## src/rtl/fp16_pkg.sv

```systemverilog
// Shared FP16 (1/5/10) constants, operand struct and accumulator FSM state type.
package fp16_pkg;

    localparam int          FP16_BIAS    = 15;
    localparam int          FP16_EXP_W   = 5;
    localparam int          FP16_FRAC_W  = 10;
    localparam logic [15:0] FP16_MAX_POS = 16'h7BFF;

    typedef struct packed {
        logic                  sign;
        logic [FP16_EXP_W-1:0]  exp;
        logic [FP16_FRAC_W-1:0] frac;
    } fp16_t;

    typedef enum logic [1:0] {
        ST_IDLE  = 2'd0,
        ST_ALIGN = 2'd1,
        ST_ADD   = 2'd2,
        ST_NORM  = 2'd3
    } fp_acc_state_e;

endpackage

```

## src/rtl/fp16_accumulator_if.sv

```systemverilog
// Product stream in / dot-product result out, shared by the multiplier side and the accumulator.
interface fp16_acc_if;
    import fp16_pkg::*;

    logic                                    in_valid;
    logic                                    in_ready;
    logic [FP16_EXP_W+FP16_FRAC_W:0]         in_data;
    logic                                    in_last;
    logic                                    out_valid;
    logic [FP16_EXP_W+FP16_FRAC_W:0]         out_data;

    modport master (output in_valid, in_data, in_last,
                    input  in_ready, out_valid, out_data);
    modport slave  (input  in_valid, in_data, in_last,
                    output in_ready, out_valid, out_data);
endinterface

```

## src/rtl/fp16_accumulator_lzc.sv

```systemverilog
// Combinational leading-zero counter over a 15-bit significand; reused by later adder stages.
module fp16_lzc (
    input  logic [14:0] i_val,
    output logic [3:0]  o_cnt,
    output logic        o_zero
);
    always_comb begin
        o_cnt  = 4'd15;
        o_zero = ~|i_val;
        // Scanning upward leaves the position of the highest set bit.
        for (int i = 0; i < 15; i++) begin
            if (i_val[i]) o_cnt = 4'(14 - i);
        end
    end
endmodule

```

## src/rtl/fp16_accumulator.sv

```systemverilog
// Sequential FP16 accumulator: IDLE -> ALIGN -> ADD -> NORM per product, truncating arithmetic.
// Optional sticky saturation flag port acc_overflow under `FP_ACC_OVF_FLAG_EN.
module fp16_accumulator
    import fp16_pkg::*;
#(
    parameter int DATA_WIDTH = 16,
    parameter int GUARD_BITS = 3
) (
    input  logic       clk,
    input  logic       reset,
    input  logic       clear,
    fp16_acc_if.slave  bus
`ifdef FP_ACC_OVF_FLAG_EN
    ,
    output logic       acc_overflow
`endif
);
    localparam int SIG_W = FP16_FRAC_W + 1 + GUARD_BITS;

    fp_acc_state_e r_state, w_next;
    logic [DATA_WIDTH-1:0] r_data, r_acc, r_out_data;
    logic r_last, r_out_valid;
    logic [SIG_W-1:0] r_big, r_small;
    logic r_sign_big, r_sign_small, r_sum_sign;
    logic [FP16_EXP_W-1:0] r_exp;
    logic [SIG_W:0] r_sum;

    fp16_t w_op, w_acc;
    logic [SIG_W-1:0] w_sig_op, w_sig_acc, w_small_sh;
    logic [FP16_EXP_W-1:0] w_diff;
    logic w_op_big;
    logic [SIG_W:0] w_sum, w_norm;
    logic w_sum_sign;
    logic [3:0] w_lz;
    logic w_zero, w_flush, w_sat;
    logic signed [6:0] w_exp_n;
    logic [FP16_FRAC_W-1:0] w_frac;
    logic [DATA_WIDTH-1:0] w_res;

    always_ff @(posedge clk or posedge reset) begin
        if (reset) r_state <= ST_IDLE;
        else       r_state <= w_next;
    end

    always_comb begin
        w_next = r_state;
        case (r_state)
            ST_IDLE:  if (bus.in_valid) w_next = ST_ALIGN;
            ST_ALIGN: w_next = ST_ADD;
            ST_ADD:   w_next = ST_NORM;
            ST_NORM:  w_next = ST_IDLE;
            default:  w_next = ST_IDLE;
        endcase
        if (clear) w_next = ST_IDLE;
    end

    always_comb begin
        bus.in_ready  = (r_state == ST_IDLE);
        bus.out_valid = r_out_valid;
        bus.out_data  = r_out_data;
    end

    assign w_op      = r_data;
    assign w_acc     = r_acc;
    assign w_sig_op  = {|w_op.exp,  w_op.frac,  {GUARD_BITS{1'b0}}};
    assign w_sig_acc = {|w_acc.exp, w_acc.frac, {GUARD_BITS{1'b0}}};
    assign w_op_big  = (w_op.exp >= w_acc.exp);
    assign w_diff    = w_op_big ? (w_op.exp - w_acc.exp) : (w_acc.exp - w_op.exp);
    assign w_small_sh = (w_diff >= 5'(SIG_W)) ? '0
                      : ((w_op_big ? w_sig_acc : w_sig_op) >> w_diff);

    always_comb begin
        w_sum_sign = r_sign_big;
        if (r_sign_big == r_sign_small) begin
            w_sum = {1'b0, r_big} + {1'b0, r_small};
        end else if (r_big >= r_small) begin
            w_sum = {1'b0, r_big} - {1'b0, r_small};
        end else begin
            w_sum      = {1'b0, r_small} - {1'b0, r_big};
            w_sum_sign = r_sign_small;
        end
    end

    fp16_lzc u_lzc (.i_val(r_sum), .o_cnt(w_lz), .o_zero(w_zero));

    // Leading one belongs at bit SIG_W-1; one leading zero is the carry slot.
    always_comb begin
        w_norm  = r_sum;
        w_exp_n = 7'({2'b00, r_exp});
        if (r_sum[SIG_W]) begin
            w_norm  = r_sum >> 1;
            w_exp_n = w_exp_n + 7'sd1;
        end else if (!w_zero) begin
            w_norm  = r_sum << (w_lz - 4'd1);
            w_exp_n = w_exp_n - 7'({3'b000, w_lz}) + 7'sd1;
        end
        w_frac  = FP16_FRAC_W'(w_norm >> GUARD_BITS);
        w_flush = w_zero || (w_exp_n <= 7'sd0);
        w_sat   = !w_flush && (w_exp_n >= 7'sd31);
        if (w_flush)    w_res = '0;
        else if (w_sat) w_res = {r_sum_sign, FP16_MAX_POS[14:0]};
        else            w_res = {r_sum_sign, w_exp_n[4:0], w_frac};
    end

    always_ff @(posedge clk or posedge reset) begin
        if (reset) begin
            r_data <= '0; r_last <= 1'b0; r_acc <= '0;
            r_out_valid <= 1'b0; r_out_data <= '0;
            r_big <= '0; r_small <= '0; r_sign_big <= 1'b0; r_sign_small <= 1'b0;
            r_exp <= '0; r_sum <= '0; r_sum_sign <= 1'b0;
        end else if (clear) begin
            r_acc <= '0; r_last <= 1'b0; r_out_valid <= 1'b0;
        end else begin
            r_out_valid <= 1'b0;
            case (r_state)
                ST_IDLE: if (bus.in_valid) begin
                    r_data <= bus.in_data;
                    r_last <= bus.in_last;
                end
                ST_ALIGN: begin
                    r_big        <= w_op_big ? w_sig_op : w_sig_acc;
                    r_small      <= w_small_sh;
                    r_sign_big   <= w_op_big ? w_op.sign : w_acc.sign;
                    r_sign_small <= w_op_big ? w_acc.sign : w_op.sign;
                    r_exp        <= w_op_big ? w_op.exp : w_acc.exp;
                end
                ST_ADD: begin
                    r_sum      <= w_sum;
                    r_sum_sign <= w_sum_sign;
                end
                ST_NORM: begin
                    r_acc <= r_last ? '0 : w_res;
                    if (r_last) begin
                        r_out_valid <= 1'b1;
                        r_out_data  <= w_res;
                    end
                end
                default: ;
            endcase
        end
    end

`ifdef FP_ACC_OVF_FLAG_EN
    logic r_ovf;
    // Held through the out_valid cycle, dropped on the edge after it.
    always_ff @(posedge clk or posedge reset) begin
        if (reset)                             r_ovf <= 1'b0;
        else if (clear || r_out_valid)         r_ovf <= 1'b0;
        else if (r_state == ST_NORM && w_sat)  r_ovf <= 1'b1;
    end
    assign acc_overflow = r_ovf;
`endif

endmodule

```

## src/flat_wrapper.sv

```systemverilog
// flat-port wrapper written by rule: the top's interface ports become plain ports
module fp16_accumulator_flat import fp16_pkg::*;
#(
    parameter int DATA_WIDTH = 16,
    parameter int GUARD_BITS = 3
)
  (clk, reset, clear, bus_in_valid, bus_in_data, bus_in_last, bus_in_ready, bus_out_valid, bus_out_data);
  fp16_acc_if bus_i ();
  input  logic clk;
  input  logic reset;
  input  logic clear;
  input wire logic [$bits(bus_i.in_valid)-1:0] bus_in_valid;
  input wire logic [$bits(bus_i.in_data)-1:0] bus_in_data;
  input wire logic [$bits(bus_i.in_last)-1:0] bus_in_last;
  output wire logic [$bits(bus_i.in_ready)-1:0] bus_in_ready;
  output wire logic [$bits(bus_i.out_valid)-1:0] bus_out_valid;
  output wire logic [$bits(bus_i.out_data)-1:0] bus_out_data;
  assign bus_i.in_valid = bus_in_valid;
  assign bus_i.in_data = bus_in_data;
  assign bus_i.in_last = bus_in_last;
  assign bus_in_ready = bus_i.in_ready;
  assign bus_out_valid = bus_i.out_valid;
  assign bus_out_data = bus_i.out_data;
  fp16_accumulator #(.DATA_WIDTH(DATA_WIDTH), .GUARD_BITS(GUARD_BITS)) u_core (.clk(clk), .reset(reset), .clear(clear), .bus(bus_i));
endmodule
```

## config.mk

```make
export PLATFORM = ihp-sg13g2
export DESIGN_NAME = fp16_accumulator_flat
export DESIGN_NICKNAME = d
export VERILOG_FILES = /design/src/rtl/fp16_pkg.sv /design/src/rtl/fp16_accumulator_if.sv /design/src/rtl/fp16_accumulator_lzc.sv /design/src/rtl/fp16_accumulator.sv /design/src/flat_wrapper.sv
export SDC_FILE = /design/constraint.sdc
export NUM_CORES = 1
export LEC_CHECK = 0
export ABC_AREA = 1
export BUFFER_PORTS_ARGS = -buffer_cell sg13g2_buf_4
export CAP_MARGIN = 40
export CORE_MARGIN = 25
export CORE_UTILIZATION = 45
export CTS_BUF_LIST = sg13g2_buf_4 sg13g2_buf_8
export DETAILED_ROUTE_END_ITERATION = 12
export PLACE_DENSITY = 0.67
export SLEW_MARGIN = 20
export SYNTH_ARGS = -nofsm -noshare
export SYNTH_HDL_FRONTEND = slang
export SYNTH_SLANG_ARGS = --single-unit
```

## constraint.sdc

```tcl
create_clock -name clk -period 3.61 [get_ports clk]
set_input_delay 0.1805 -clock clk [delete_from_list [all_inputs] [get_ports clk]]
set_output_delay 0.1805 -clock clk [all_outputs]
set_load 0.02 [all_outputs]
```

==> impl_metrics.json, run 1 <==
{
  "yosys_warnings": 1,
  "ys_types": 32,
  "p_int_w": 0.00307,
  "diodes": 0,
  "leakagePower_nw": 927,
  "h-tree-depth": 4,
  "fin_ws_ns": 1.10,
  "seqPwrFrac_pct": 39.6,
  "drc": 0,
  "numCtsBuffers": 17,
  "synth.top_cell.area_share_pct": 38.6,
  "rrSetupSlack_ns": 1.10,
  "drt_first_pass_iters": 4,
  "ios": 39,
  "die_h_um": 218,
  "initial_core_util_pct": 45.7,
  "maxCapViolations": 0,
  "hold_path_class": "in -> reg",
  "p_clk_share_pct": 12.3,
  "fin_crit_ns": 2.51,
  "syn_area_per_cell_um2": 12.3,
  "power_density_nw_per_um2": 370,
  "worst_slew_pin_slew_ns": 0.515,
  "r2r_end": "u_core.r_small[0]",
  "drt_wl_total_mm": 25.1,
  "drtIter0Drc": 269,
  "hold_viol_final": 0,
  "rows": 44,
  "grt_pass1_vias": 6702,
  "clock_skew_ns": 0.0103,
  "ys_top_cells_by_area": "dfrbpq_1, nand2_1, o21ai_1",
  "wl_metal4_um": 991,
  "yosysTopAreaCell": "dfrbpq_1",
  "ant_nets": 0,
  "overflow": 0,
  "crit_arrival_ns": 2.63,
  "worstSetupPathType": "reg -> reg",
  "irDropWorstVdd_uv": 5050,
  "failed_checks": "fanout limit",
  "vias": 6723,
  "grt_pass1_wl_mm": 40.3,
  "critical_path_peak_fanout": 8,
  "cts_hold_buffers": 0,
  "core_area_um2": 27800,
  "cts_root_buffer": "buf_8",
  "p_total_w": 0.00508,
  "synth-seq-cells": 100,
  "seq_area_frac_synth_pct": 38.6,
  "clockBufferDepth": 2,
  "clkLatencyLatePin_ns": 0.24,
  "port_buffers": 38,
  "combPwrFrac_pct": 48.1,
  "startpoint_type": "flop",
  "cp_data_required_time_ns": 3.73,
  "dpl_worst_slack_ns": 1.16,
  "metal3_length_mm": 11.6,
  "outcome": "complete, but fails checks",
  "drive_above_1_share_pct": 9.03,
  "maxClockFrequency_ghz": 0.398,
  "grt_max_degree": 17,
  "tns_ns": 0,
  "syn-cell-area_um2": 12700,
  "drv_fanout": 1,
  "r2r_cells": 23,
  "n_fill_cell": 1740,
  "cts_resized": 0,
  "postCtsSetupRepairBufs": 0,
  "gp_congestion": 0.484,
  "metal2_length_mm": 12.5,
  "fin_crit_sh_pct": 69.5,
  "switching_share_pct": 39.6,
  "fin_nets": 1129,
  "postSynthCellCount": 1030,
  "die_w_um": 218,
  "drv_slew": 0,
  "detail_route.vias_per_cell": 6.01,
  "worstReg2RegStart": "u_core.r_acc[11]",
  "cts_sinks": 100,
  "cts.clk_slew.worst_paths_ns": 0.03,
  "nWellTaps": 0,
  "synthesis.nets": 1051,
  "die_area_um2": 47500,
  "area_delta_synth_final_pct": 8.27,
  "rsz0062_at_grt": "false",
  "post_drt_wl_per_cell_um": 22.4,
  "slew_headroom_pct": 79.5,
  "power.switching_w": 0.00202,
  "cts_tree": "built",
  "crit_start": "u_core.r_acc[11]",
  "regArea_um2": 4900,
  "multi_input_area_um2": 6450,
  "worst_setup_path_end_kind": "flop",
  "setup_viol": 0,
  "post-route-util_pct": 49.4,
  "hpwlAfterDp_mm": 21.0,
  "antenna_found_initial": 0,
  "crit_end": "u_core.r_small[0]",
  "gr-usage-all-layers_pct": 7.13
}
## critical path, stage by stage, from the launching register on
cell and delay [ns]:
dfrbpq_1 0.22, inv_1 0.06, nand2_1 0.06, nand2_1 0.11
nor2_1 0.11, a21oi_1 0.11, o21ai_1 0.14, nand2b_1 0.08
nand2_1 0.11, buf_1 0.18, nand2_1 0.08, o21ai_1 0.07
o21ai_1 0.09, nand2b_1 0.10, nand2_1 0.11, buf_1 0.18
buf_1 0.18, inv_4 0.06, nor2_1 0.06, inv_1 0.05
nor2_1 0.06, a21oi_1 0.05, nand2b_1 0.10, nand3_1 0.04
## placed cells by master, fill, tap and decap left out, types with 29 or more instances in the layout
cell      instances
buf_1            66
dfrbpq_1        100
buf_4            38
nand2_1         200
inv_1           157
a21oi_1          82
nand3_1          46
o21ai_1         160
nor2_1          106
nand2_2          29
## registers in the layout (all words and copies together), names as in the netlist, 2 cells and up
register	count
u_core.bus.out_data	16
u_core.r_acc	16
u_core.r_data	16
u_core.r_sum	15
u_core.r_small	14
u_core.r_big	11
u_core.r_exp	5
u_core.r_state	2
## cell usage after synthesis
| master | instances |
|---|---|
| and2_1 | 3 |
| o21ai_1 | 160 |
| nand2b_2 | 1 |
| xor2_1 | 4 |
| nand2_2 | 29 |
| nor2_2 | 1 |
| inv_1 | 145 |
| a221oi_1 | 4 |
| buf_8 | 4 |
| a21oi_2 | 4 |
| a21o_1 | 4 |
| nand2_1 | 200 |
| nand3_1 | 46 |
| dfrbpq_1 | 100 |
| buf_2 | 7 |
| buf_1 | 28 |
| mux2_1 | 10 |
| nor3_1 | 7 |
| nand4_1 | 4 |
| nand2b_1 | 25 |
| buf_4 | 6 |
| a21oi_1 | 82 |
| xnor2_1 | 17 |
| a22oi_1 | 13 |
| inv_2 | 7 |
| nor4_1 | 1 |
| nor3_2 | 1 |
| inv_8 | 2 |
| nor2b_1 | 3 |
| inv_4 | 1 |
| nand3b_1 | 5 |
| nor2_1 | 106 |
## stage by stage
stage,cells,hold slack (ns),area [um2]
floorplan,1030,0.272,12700
global placement,1089,0.291,13300
detailed placement,1089,0.294,13300
CTS,1118,0.0923,13700
global route,1118,0.0940,13700
finish,1118,0.115,13700
## how the worst min path moves through the flow
stage                                        end  cells after the start                    from
after floorplan                 u_core.r_acc[15]                      2       u_core.r_sum_sign
after global placement           u_core.r_acc[0]                      2         u_core.r_acc[0]
after detailed placement  u_core.bus.out_data[3]                      2  u_core.bus.out_data[3]
after CTS                          u_core.r_last                      3             bus_in_last
after global routing               u_core.r_last                      3             bus_in_last
final                              u_core.r_last                      3             bus_in_last
## final cells by class
type / instances / share of cell area (%)
Multi-Input combinational cell: 730 / 47.0
Timing Repair Buffer: 104 / 7.51
Clock inverter: 12 / 0.476
Inverter: 155 / 6.46
Sequential cell: 100 / 35.7
Clock buffer: 17 / 2.92
## kinds of logic (layout without fill, tap and decap cells)
group / Yosys count / in the layout / synth area share [%]
XOR/XNOR: 21 / 21 / 2.40
AND/OR/NAND/NOR: 432 / 432 / 27.3
multiplexers: 10 / 10 / 1.43
flip-flops: 100 / 100 / 38.6
AO/OA/AOI/OAI: 267 / 267 / 19.7
buffers and inverters: 200 / 288 / 10.5
## layer usage
layer | GRT usage, % | part of all wire, % | vias to the layer above
Metal1 | - | - | 3551
Metal2 | 17.0 | 50 | 3014
Metal3 | 11.8 | 46 | 156
Metal5 | 0 | 0.068 | -
Metal4 | 0.249 | 4.0 | 2
## power groups by stage
stage / clock network [W] / registers (W) / logic, W
final: 0.000628 / 0.00201 / 0.00244
after CTS: 0.000640 / 0.00201 / 0.00243
after floorplan: 0 / 0.00199 / 0.00186
after detailed placement: 0 / 0.00203 / 0.00242
after global placement: 0 / 0.00202 / 0.00242
after global routing: 0.000673 / 0.00204 / 0.00273
(Power assumes the default switching activity.)
==> run 2, diff against run 1 <==
clock period = 2.35 ns   (was 3.61 ns; I/O delays follow)
==> run 2 against run 1 <==
The run still ends with fanout limit unresolved. Core utilization up 0.69 points. Sequential share of layout area down 0.44 points. Worst setup slack got worse by 0.96 ns. Hold slack worse by 0.058 ns. Total power grew 55%. Critical path type unchanged. Highest routed layer unchanged.
==> impl_metrics.json, run 2 (synthesis gave the netlist of run 1 again) <==
{
  "outcome": "complete, but fails checks",
  "failed_checks": "fanout limit",
  "drt_wl_total_mm": 25.7,
  "cts_hold_buffers": 0,
  "critPathMaxStageDelay_ns": 0.22,
  "path_common_cell": "nand2_2",
  "grt_max_degree": 17,
  "drv_slew": 0,
  "maxClockFrequency_ghz": 0.453,
  "r2r_cells": 22,
  "worstReg2RegStart": "u_core.r_sum[4]",
  "fin_ws_ns": 0.145,
  "crit_chain": "inv_8 -> nand2_2 -> o21ai_1 -> nand3_1 -> nand2_1 -> nand3_1 -> nand2_2 -> xnor2_1 -> inv_2 -> nand2_2 -> nand2_2 -> nand2_2 -> nand3_1 -> nand2b_2 -> a21oi_2 -> nand2_2 -> nand2_2 -> nand2_2 -> buf_2 -> o21ai_1 -> nand2_1 -> nand2_2",
  "fin_crit_ns": 2.21,
  "worst_slew_pin_slew_ns": 0.473,
  "die_h_um": 218,
  "startpoint_type": "flop",
  "multi_input_area_um2": 6470,
  "regArea_um2": 4910,
  "layout_common_cells": "nand2_1, o21ai_1, inv_1",
  "die_w_um": 218,
  "clkLatencyLatePin_ns": 0.23,
  "cp_data_required_time_ns": 2.47,
  "grt_pass1_wl_mm": 40.8,
  "cts_sinks": 100,
  "setup_viol": 0,
  "clockBufferDepth": 2,
  "diodes": 0,
  "gr-usage-all-layers_pct": 7.22,
  "drv_fanout": 1,
  "fin_crit_sh_pct": 93.8,
  "worst_setup_path_end_kind": "flop",
  "cts_root_buffer": "buf_8",
  "initial_core_util_pct": 45.7,
  "post_drt_wl_per_cell_um": 22.6,
  "cpMaxStageDelayCell": "dfrbpq_1",
  "die_area_um2": 47500,
  "drt_first_pass_iters": 5,
  "slew_headroom_pct": 81.1,
  "cts.clk_slew.worst_paths_ns": 0.03,
  "grt_pass1_vias": 6775,
  "critical_path_peak_fanout": 7,
  "clock_skew_ns": 0.00651,
  "port_buffers": 38,
  "h-tree-depth": 4,
  "detail_route.vias_per_cell": 5.97,
  "antenna_found_initial": 0,
  "r2r_end": "u_core.r_acc[11]",
  "crit_end": "u_core.r_acc[11]",
  "core_area_um2": 27800,
  "hold_viol_final": 0,
  "gp_congestion": 0.489,
  "drtIter0Drc": 367,
  "rrSetupSlack_ns": 0.14,
  "dpl_worst_slack_ns": 0.0496,
  "area_delta_synth_final_pct": 9.77,
  "nWellTaps": 0,
  "drive_above_1_share_pct": 10.6,
  "hold_path_class": "in -> reg",
  "rows": 44,
  "hpwlAfterDp_mm": 21.1,
  "irDropWorstVdd_uv": 11200,
  "leakagePower_nw": 913,
  "hold_ws_ns": 0.0573,
  "worstSetupPathType": "reg -> reg",
  "crit_start": "u_core.r_sum[4]",
  "vias": 6785,
  "maxCapViolations": 0,
  "post-route-util_pct": 50.1,
  "n_fill_cell": 1744,
  "p_total_w": 0.00790,
  "crit_arrival_ns": 2.32,
  "numCtsBuffers": 17,
  "overflow": 0,
  "layout_commonest_cell": "nand2_1",
  "power_density_nw_per_um2": 567,
  "ios": 39,
  "fin_nets": 1147,
  "drc": 0,
  "ant_nets": 0,
  "cts_tree": "built"
}
[run 2: cell types whose count changed in the layout (fill, tap and decap cells not counted)]
cell      change
dfrbpq_2      +4
buf_8         +1
nand2_1       -5
nand2_2       +5
nor2_1        -1
dfrbpq_1      -4
buf_1         +9
buf_2         +8
nor2_2        +1
[run 2: layer usage]
metal | up-vias | routed length [um] | global-route usage (%)
Metal1 | 3598 | - | -
Metal2 | 3031 | 12800 | 17.1
Metal3 | 154 | 12000 | 12.3
Metal4 | 2 | 908 | 0
Metal5 | - | 5 | 0
[run 2: worst min path at each step]
stage                                   end  slack, ns  cells after the start               startpoint
CTS                           u_core.r_last       0.03                      3              bus_in_last
global route              u_core.r_data[13]       0.03                      3          bus_in_data[13]
global placement    u_core.bus.out_data[10]       0.29                      2  u_core.bus.out_data[10]
finish                        u_core.r_last       0.06                      3              bus_in_last
floorplan                     u_core.r_last       0.23                      2              bus_in_last
detailed placement   u_core.bus.out_data[4]       0.30                      2   u_core.bus.out_data[4]
[run 2: area by class of cell]
| type | instances | area share [%] |
|---|---|---|
| Inverter | 155 | 6.37 |
| Timing Repair Buffer | 122 | 8.56 |
| Clock inverter | 12 | 0.469 |
| Multi-Input combinational cell | 730 | 46.5 |
| Sequential cell | 100 | 35.2 |
| Clock buffer | 17 | 2.88 |
[run 2: repair_timing]
item                                    CTS  global route
endpoints found under the setup margin    0            35
hold endpoints to repair                  0             0
setup buffers                             0             8
resized for setup                         0            20
[run 2: worst max-delay path, delay by kind of cell (launching register included)]
family	cells	cell delay, ns
xor+xnor	1	0.17
flops	1	0.22
compound gates	3	0.25
buf+inv	3	0.23
simple gates	15	1.22
[run 2: through the flow]
| stage | instance area, um2 | cells | TNS, ns |
|---|---|---|---|
| 2_1_floorplan | 12700 | 1030 | 0 |
| 3_3_place_gp | 13300 | 1099 | 0 |
| 3_5_place_dp | 13300 | 1099 | 0 |
| 4_1_cts | 13800 | 1128 | 0 |
| 5_1_grt | 13900 | 1136 | -0.376 |
| 6_report | 13900 | 1136 | 0 |
[run 2: report_power, final]
group | internal [W] | switching (W)
clock network | 0.000543 | 0.000431
logic | 0.00141 | 0.00242
registers | 0.00285 | 0.000245
==> run 3, diff against run 2 <==
==> constraint.sdc (replaced) <==
create_clock -name clk -period 2.35 [get_ports clk]
set_input_delay 0.235 -clock clk [delete_from_list [all_inputs] [get_ports clk]]
set_output_delay 0.235 -clock clk [all_outputs]
set_load 0.02 [all_outputs]
==> run 3 against run 2 <==
The flow still finishes with violations (fanout limit). Largest power group unchanged. Worst setup slack improved by 0.038 ns. Critical path depth increased by 5. Critical endpoint is now u_core.bus.out_data[7]. Core utilization is essentially flat.
==> impl_metrics.json, run 3 (synthesis gave the netlist of run 1 again) <==
{
  "vias": 6696,
  "drv_slew": 0,
  "hold_viol_final": 0,
  "hold_path_class": "in -> reg",
  "maxClockFrequency_ghz": 0.461,
  "failed_checks": "fanout limit",
  "initial_core_util_pct": 45.7,
  "port_buffers": 38,
  "fin_nets": 1145,
  "cts_root_buffer": "buf_8",
  "area_delta_synth_final_pct": 9.86,
  "rows": 44,
  "clockBufferDepth": 2,
  "placed_area_um2": 13300,
  "highest-signal-layer": "Metal5",
  "fin_crit_sh_pct": 92.2,
  "drc": 0,
  "cts_sinks": 100,
  "nWellTaps": 0,
  "gp_congestion": 0.490,
  "grt_pass1_vias": 6647,
  "cts_tree": "built",
  "fin_crit_ns": 2.17,
  "worst_setup_path_end_kind": "flop",
  "clock_skew_ns": 0.00793,
  "irDropWorstVdd_uv": 21500,
  "critical_path_peak_fanout": 8,
  "metal3_length_mm": 12.0,
  "dpl_worst_slack_ns": 0.0543,
  "gr-usage-all-layers_pct": 7.25,
  "setup_viol": 0,
  "fin_ws_ns": 0.183,
  "slew_headroom_pct": 82.8,
  "hpwlAfterDp_mm": 21.1,
  "detail_route.vias_per_cell": 5.90,
  "layout_common_cells": "nand2_1, o21ai_1, inv_1",
  "crit_arrival_ns": 2.28,
  "drtIter0Drc": 310,
  "grt_pass1_wl_mm": 40.6,
  "core_area_um2": 27800,
  "worst_slew_pin_slew_ns": 0.432,
  "metal2_length_mm": 12.7,
  "worstSetupPathType": "reg -> reg",
  "drive_above_1_share_pct": 11.1,
  "cp_data_required_time_ns": 2.46,
  "die_h_um": 218,
  "wl_metal4_um": 944,
  "post_drt_wl_per_cell_um": 22.6,
  "cts.clk_slew.worst_paths_ns": 0.03,
  "antenna_found_initial": 0,
  "overflow": 0,
  "ant_nets": 0,
  "diodes": 0,
  "maxCapViolations": 0,
  "drt_wl_total_mm": 25.7,
  "power_density_nw_per_um2": 569,
  "startpoint_type": "flop",
  "outcome": "complete, but fails checks",
  "numCtsBuffers": 17,
  "die_w_um": 218,
  "h-tree-depth": 4,
  "final_area_um2": 13900,
  "leakagePower_nw": 914,
  "ios": 39,
  "clkLatencyLatePin_ns": 0.24,
  "layout_commonest_cell": "nand2_1",
  "drt_first_pass_iters": 4,
  "drv_fanout": 1,
  "grt_max_degree": 17,
  "die_area_um2": 47500
}
==> run 3: worst paths after layout <==
path                                          from                      end  slack, ns  depth (start not counted)
max in group asynchronous                    reset          u_core.r_sum[9]       1.22                          5
max reg2reg                        u_core.r_sum[1]   u_core.bus.out_data[7]       0.18                         27
min reg2reg                u_core.bus.out_data[10]  u_core.bus.out_data[10]       0.30                          2
min                                    bus_in_last            u_core.r_last       0.17                          3
max                                u_core.r_sum[1]   u_core.bus.out_data[7]       0.18                         27
min in group asynchronous                    reset        u_core.r_state[1]       0.42                          2
==> run 3: final cells by class <==
class | count | area [um2]
Sequential cell | 100 | 4910
Clock buffer | 17 | 401
Clock inverter | 12 | 65.3
Multi-Input combinational cell | 730 | 6490
Fill cell | 1731 | 13800
Inverter | 155 | 887
Timing Repair Buffer | 120 | 1180
==> run 3: worst max-delay path, stage by stage (launching register included) <==
cell,delay [ns]
dfrbpq_2,0.21
inv_1,0.04
nand2_1,0.03
nand2_1,0.05
nand2_1,0.04
nand2_1,0.04
nand2_1,0.04
nand2_1,0.05
nand2_1,0.04
nand2_1,0.05
nand2_1,0.06
nand2_2,0.07
nand2_2,0.05
nand3_1,0.14
nand2_2,0.07
nand3_1,0.09
nand3_1,0.09
buf_1,0.08
nand3_1,0.08
and2_1,0.10
nor2b_1,0.08
nand2_2,0.07
nand2_2,0.04
nand2_2,0.11
buf_8,0.13
nand2_1,0.08
nand2_1,0.08
o21ai_1,0.04
==> run 3: routing by layer <==
metal	up-vias	track usage (%)
Metal5	-	0
Metal4	2	0.0830
Metal3	141	12.3
Metal2	2972	17.0
Metal1	3581	-
==> run 3: timing repair <==
action / in CTS / in global routing
hold buffers: 0 / 0
hold endpoints to repair: 0 / 0
setup buffers: 0 / 9
setup endpoints to repair: 0 / 39
gates resized for setup: 0 / 22
==> run 3: through the flow <==
step | power (W) | instances | utilization [%] | hold WS [ns] | TNS (ns)
2_1_floorplan | 0.00591 | 1030 | - | 0.272 | 0
3_3_place_gp | 0.00680 | 1096 | 48.0 | 0.291 | 0
3_5_place_dp | 0.00681 | 1096 | 48.0 | 0.294 | 0
4_1_cts | 0.00781 | 1125 | 49.7 | 0.152 | 0
5_1_grt | 0.00850 | 1134 | 50.2 | 0.138 | -0.00609
6_report | 0.00793 | 1134 | 50.2 | 0.170 | 0
==> run 3: where the power goes <==
group | total [W] | internal (W) | switching, W
clock network | 0.000979 | 0.000543 | 0.000436
registers | 0.00310 | 0.00285 | 0.000246
logic | 0.00385 | 0.00140 | 0.00245
total | 0.00793 | 0.00480 | 0.00313
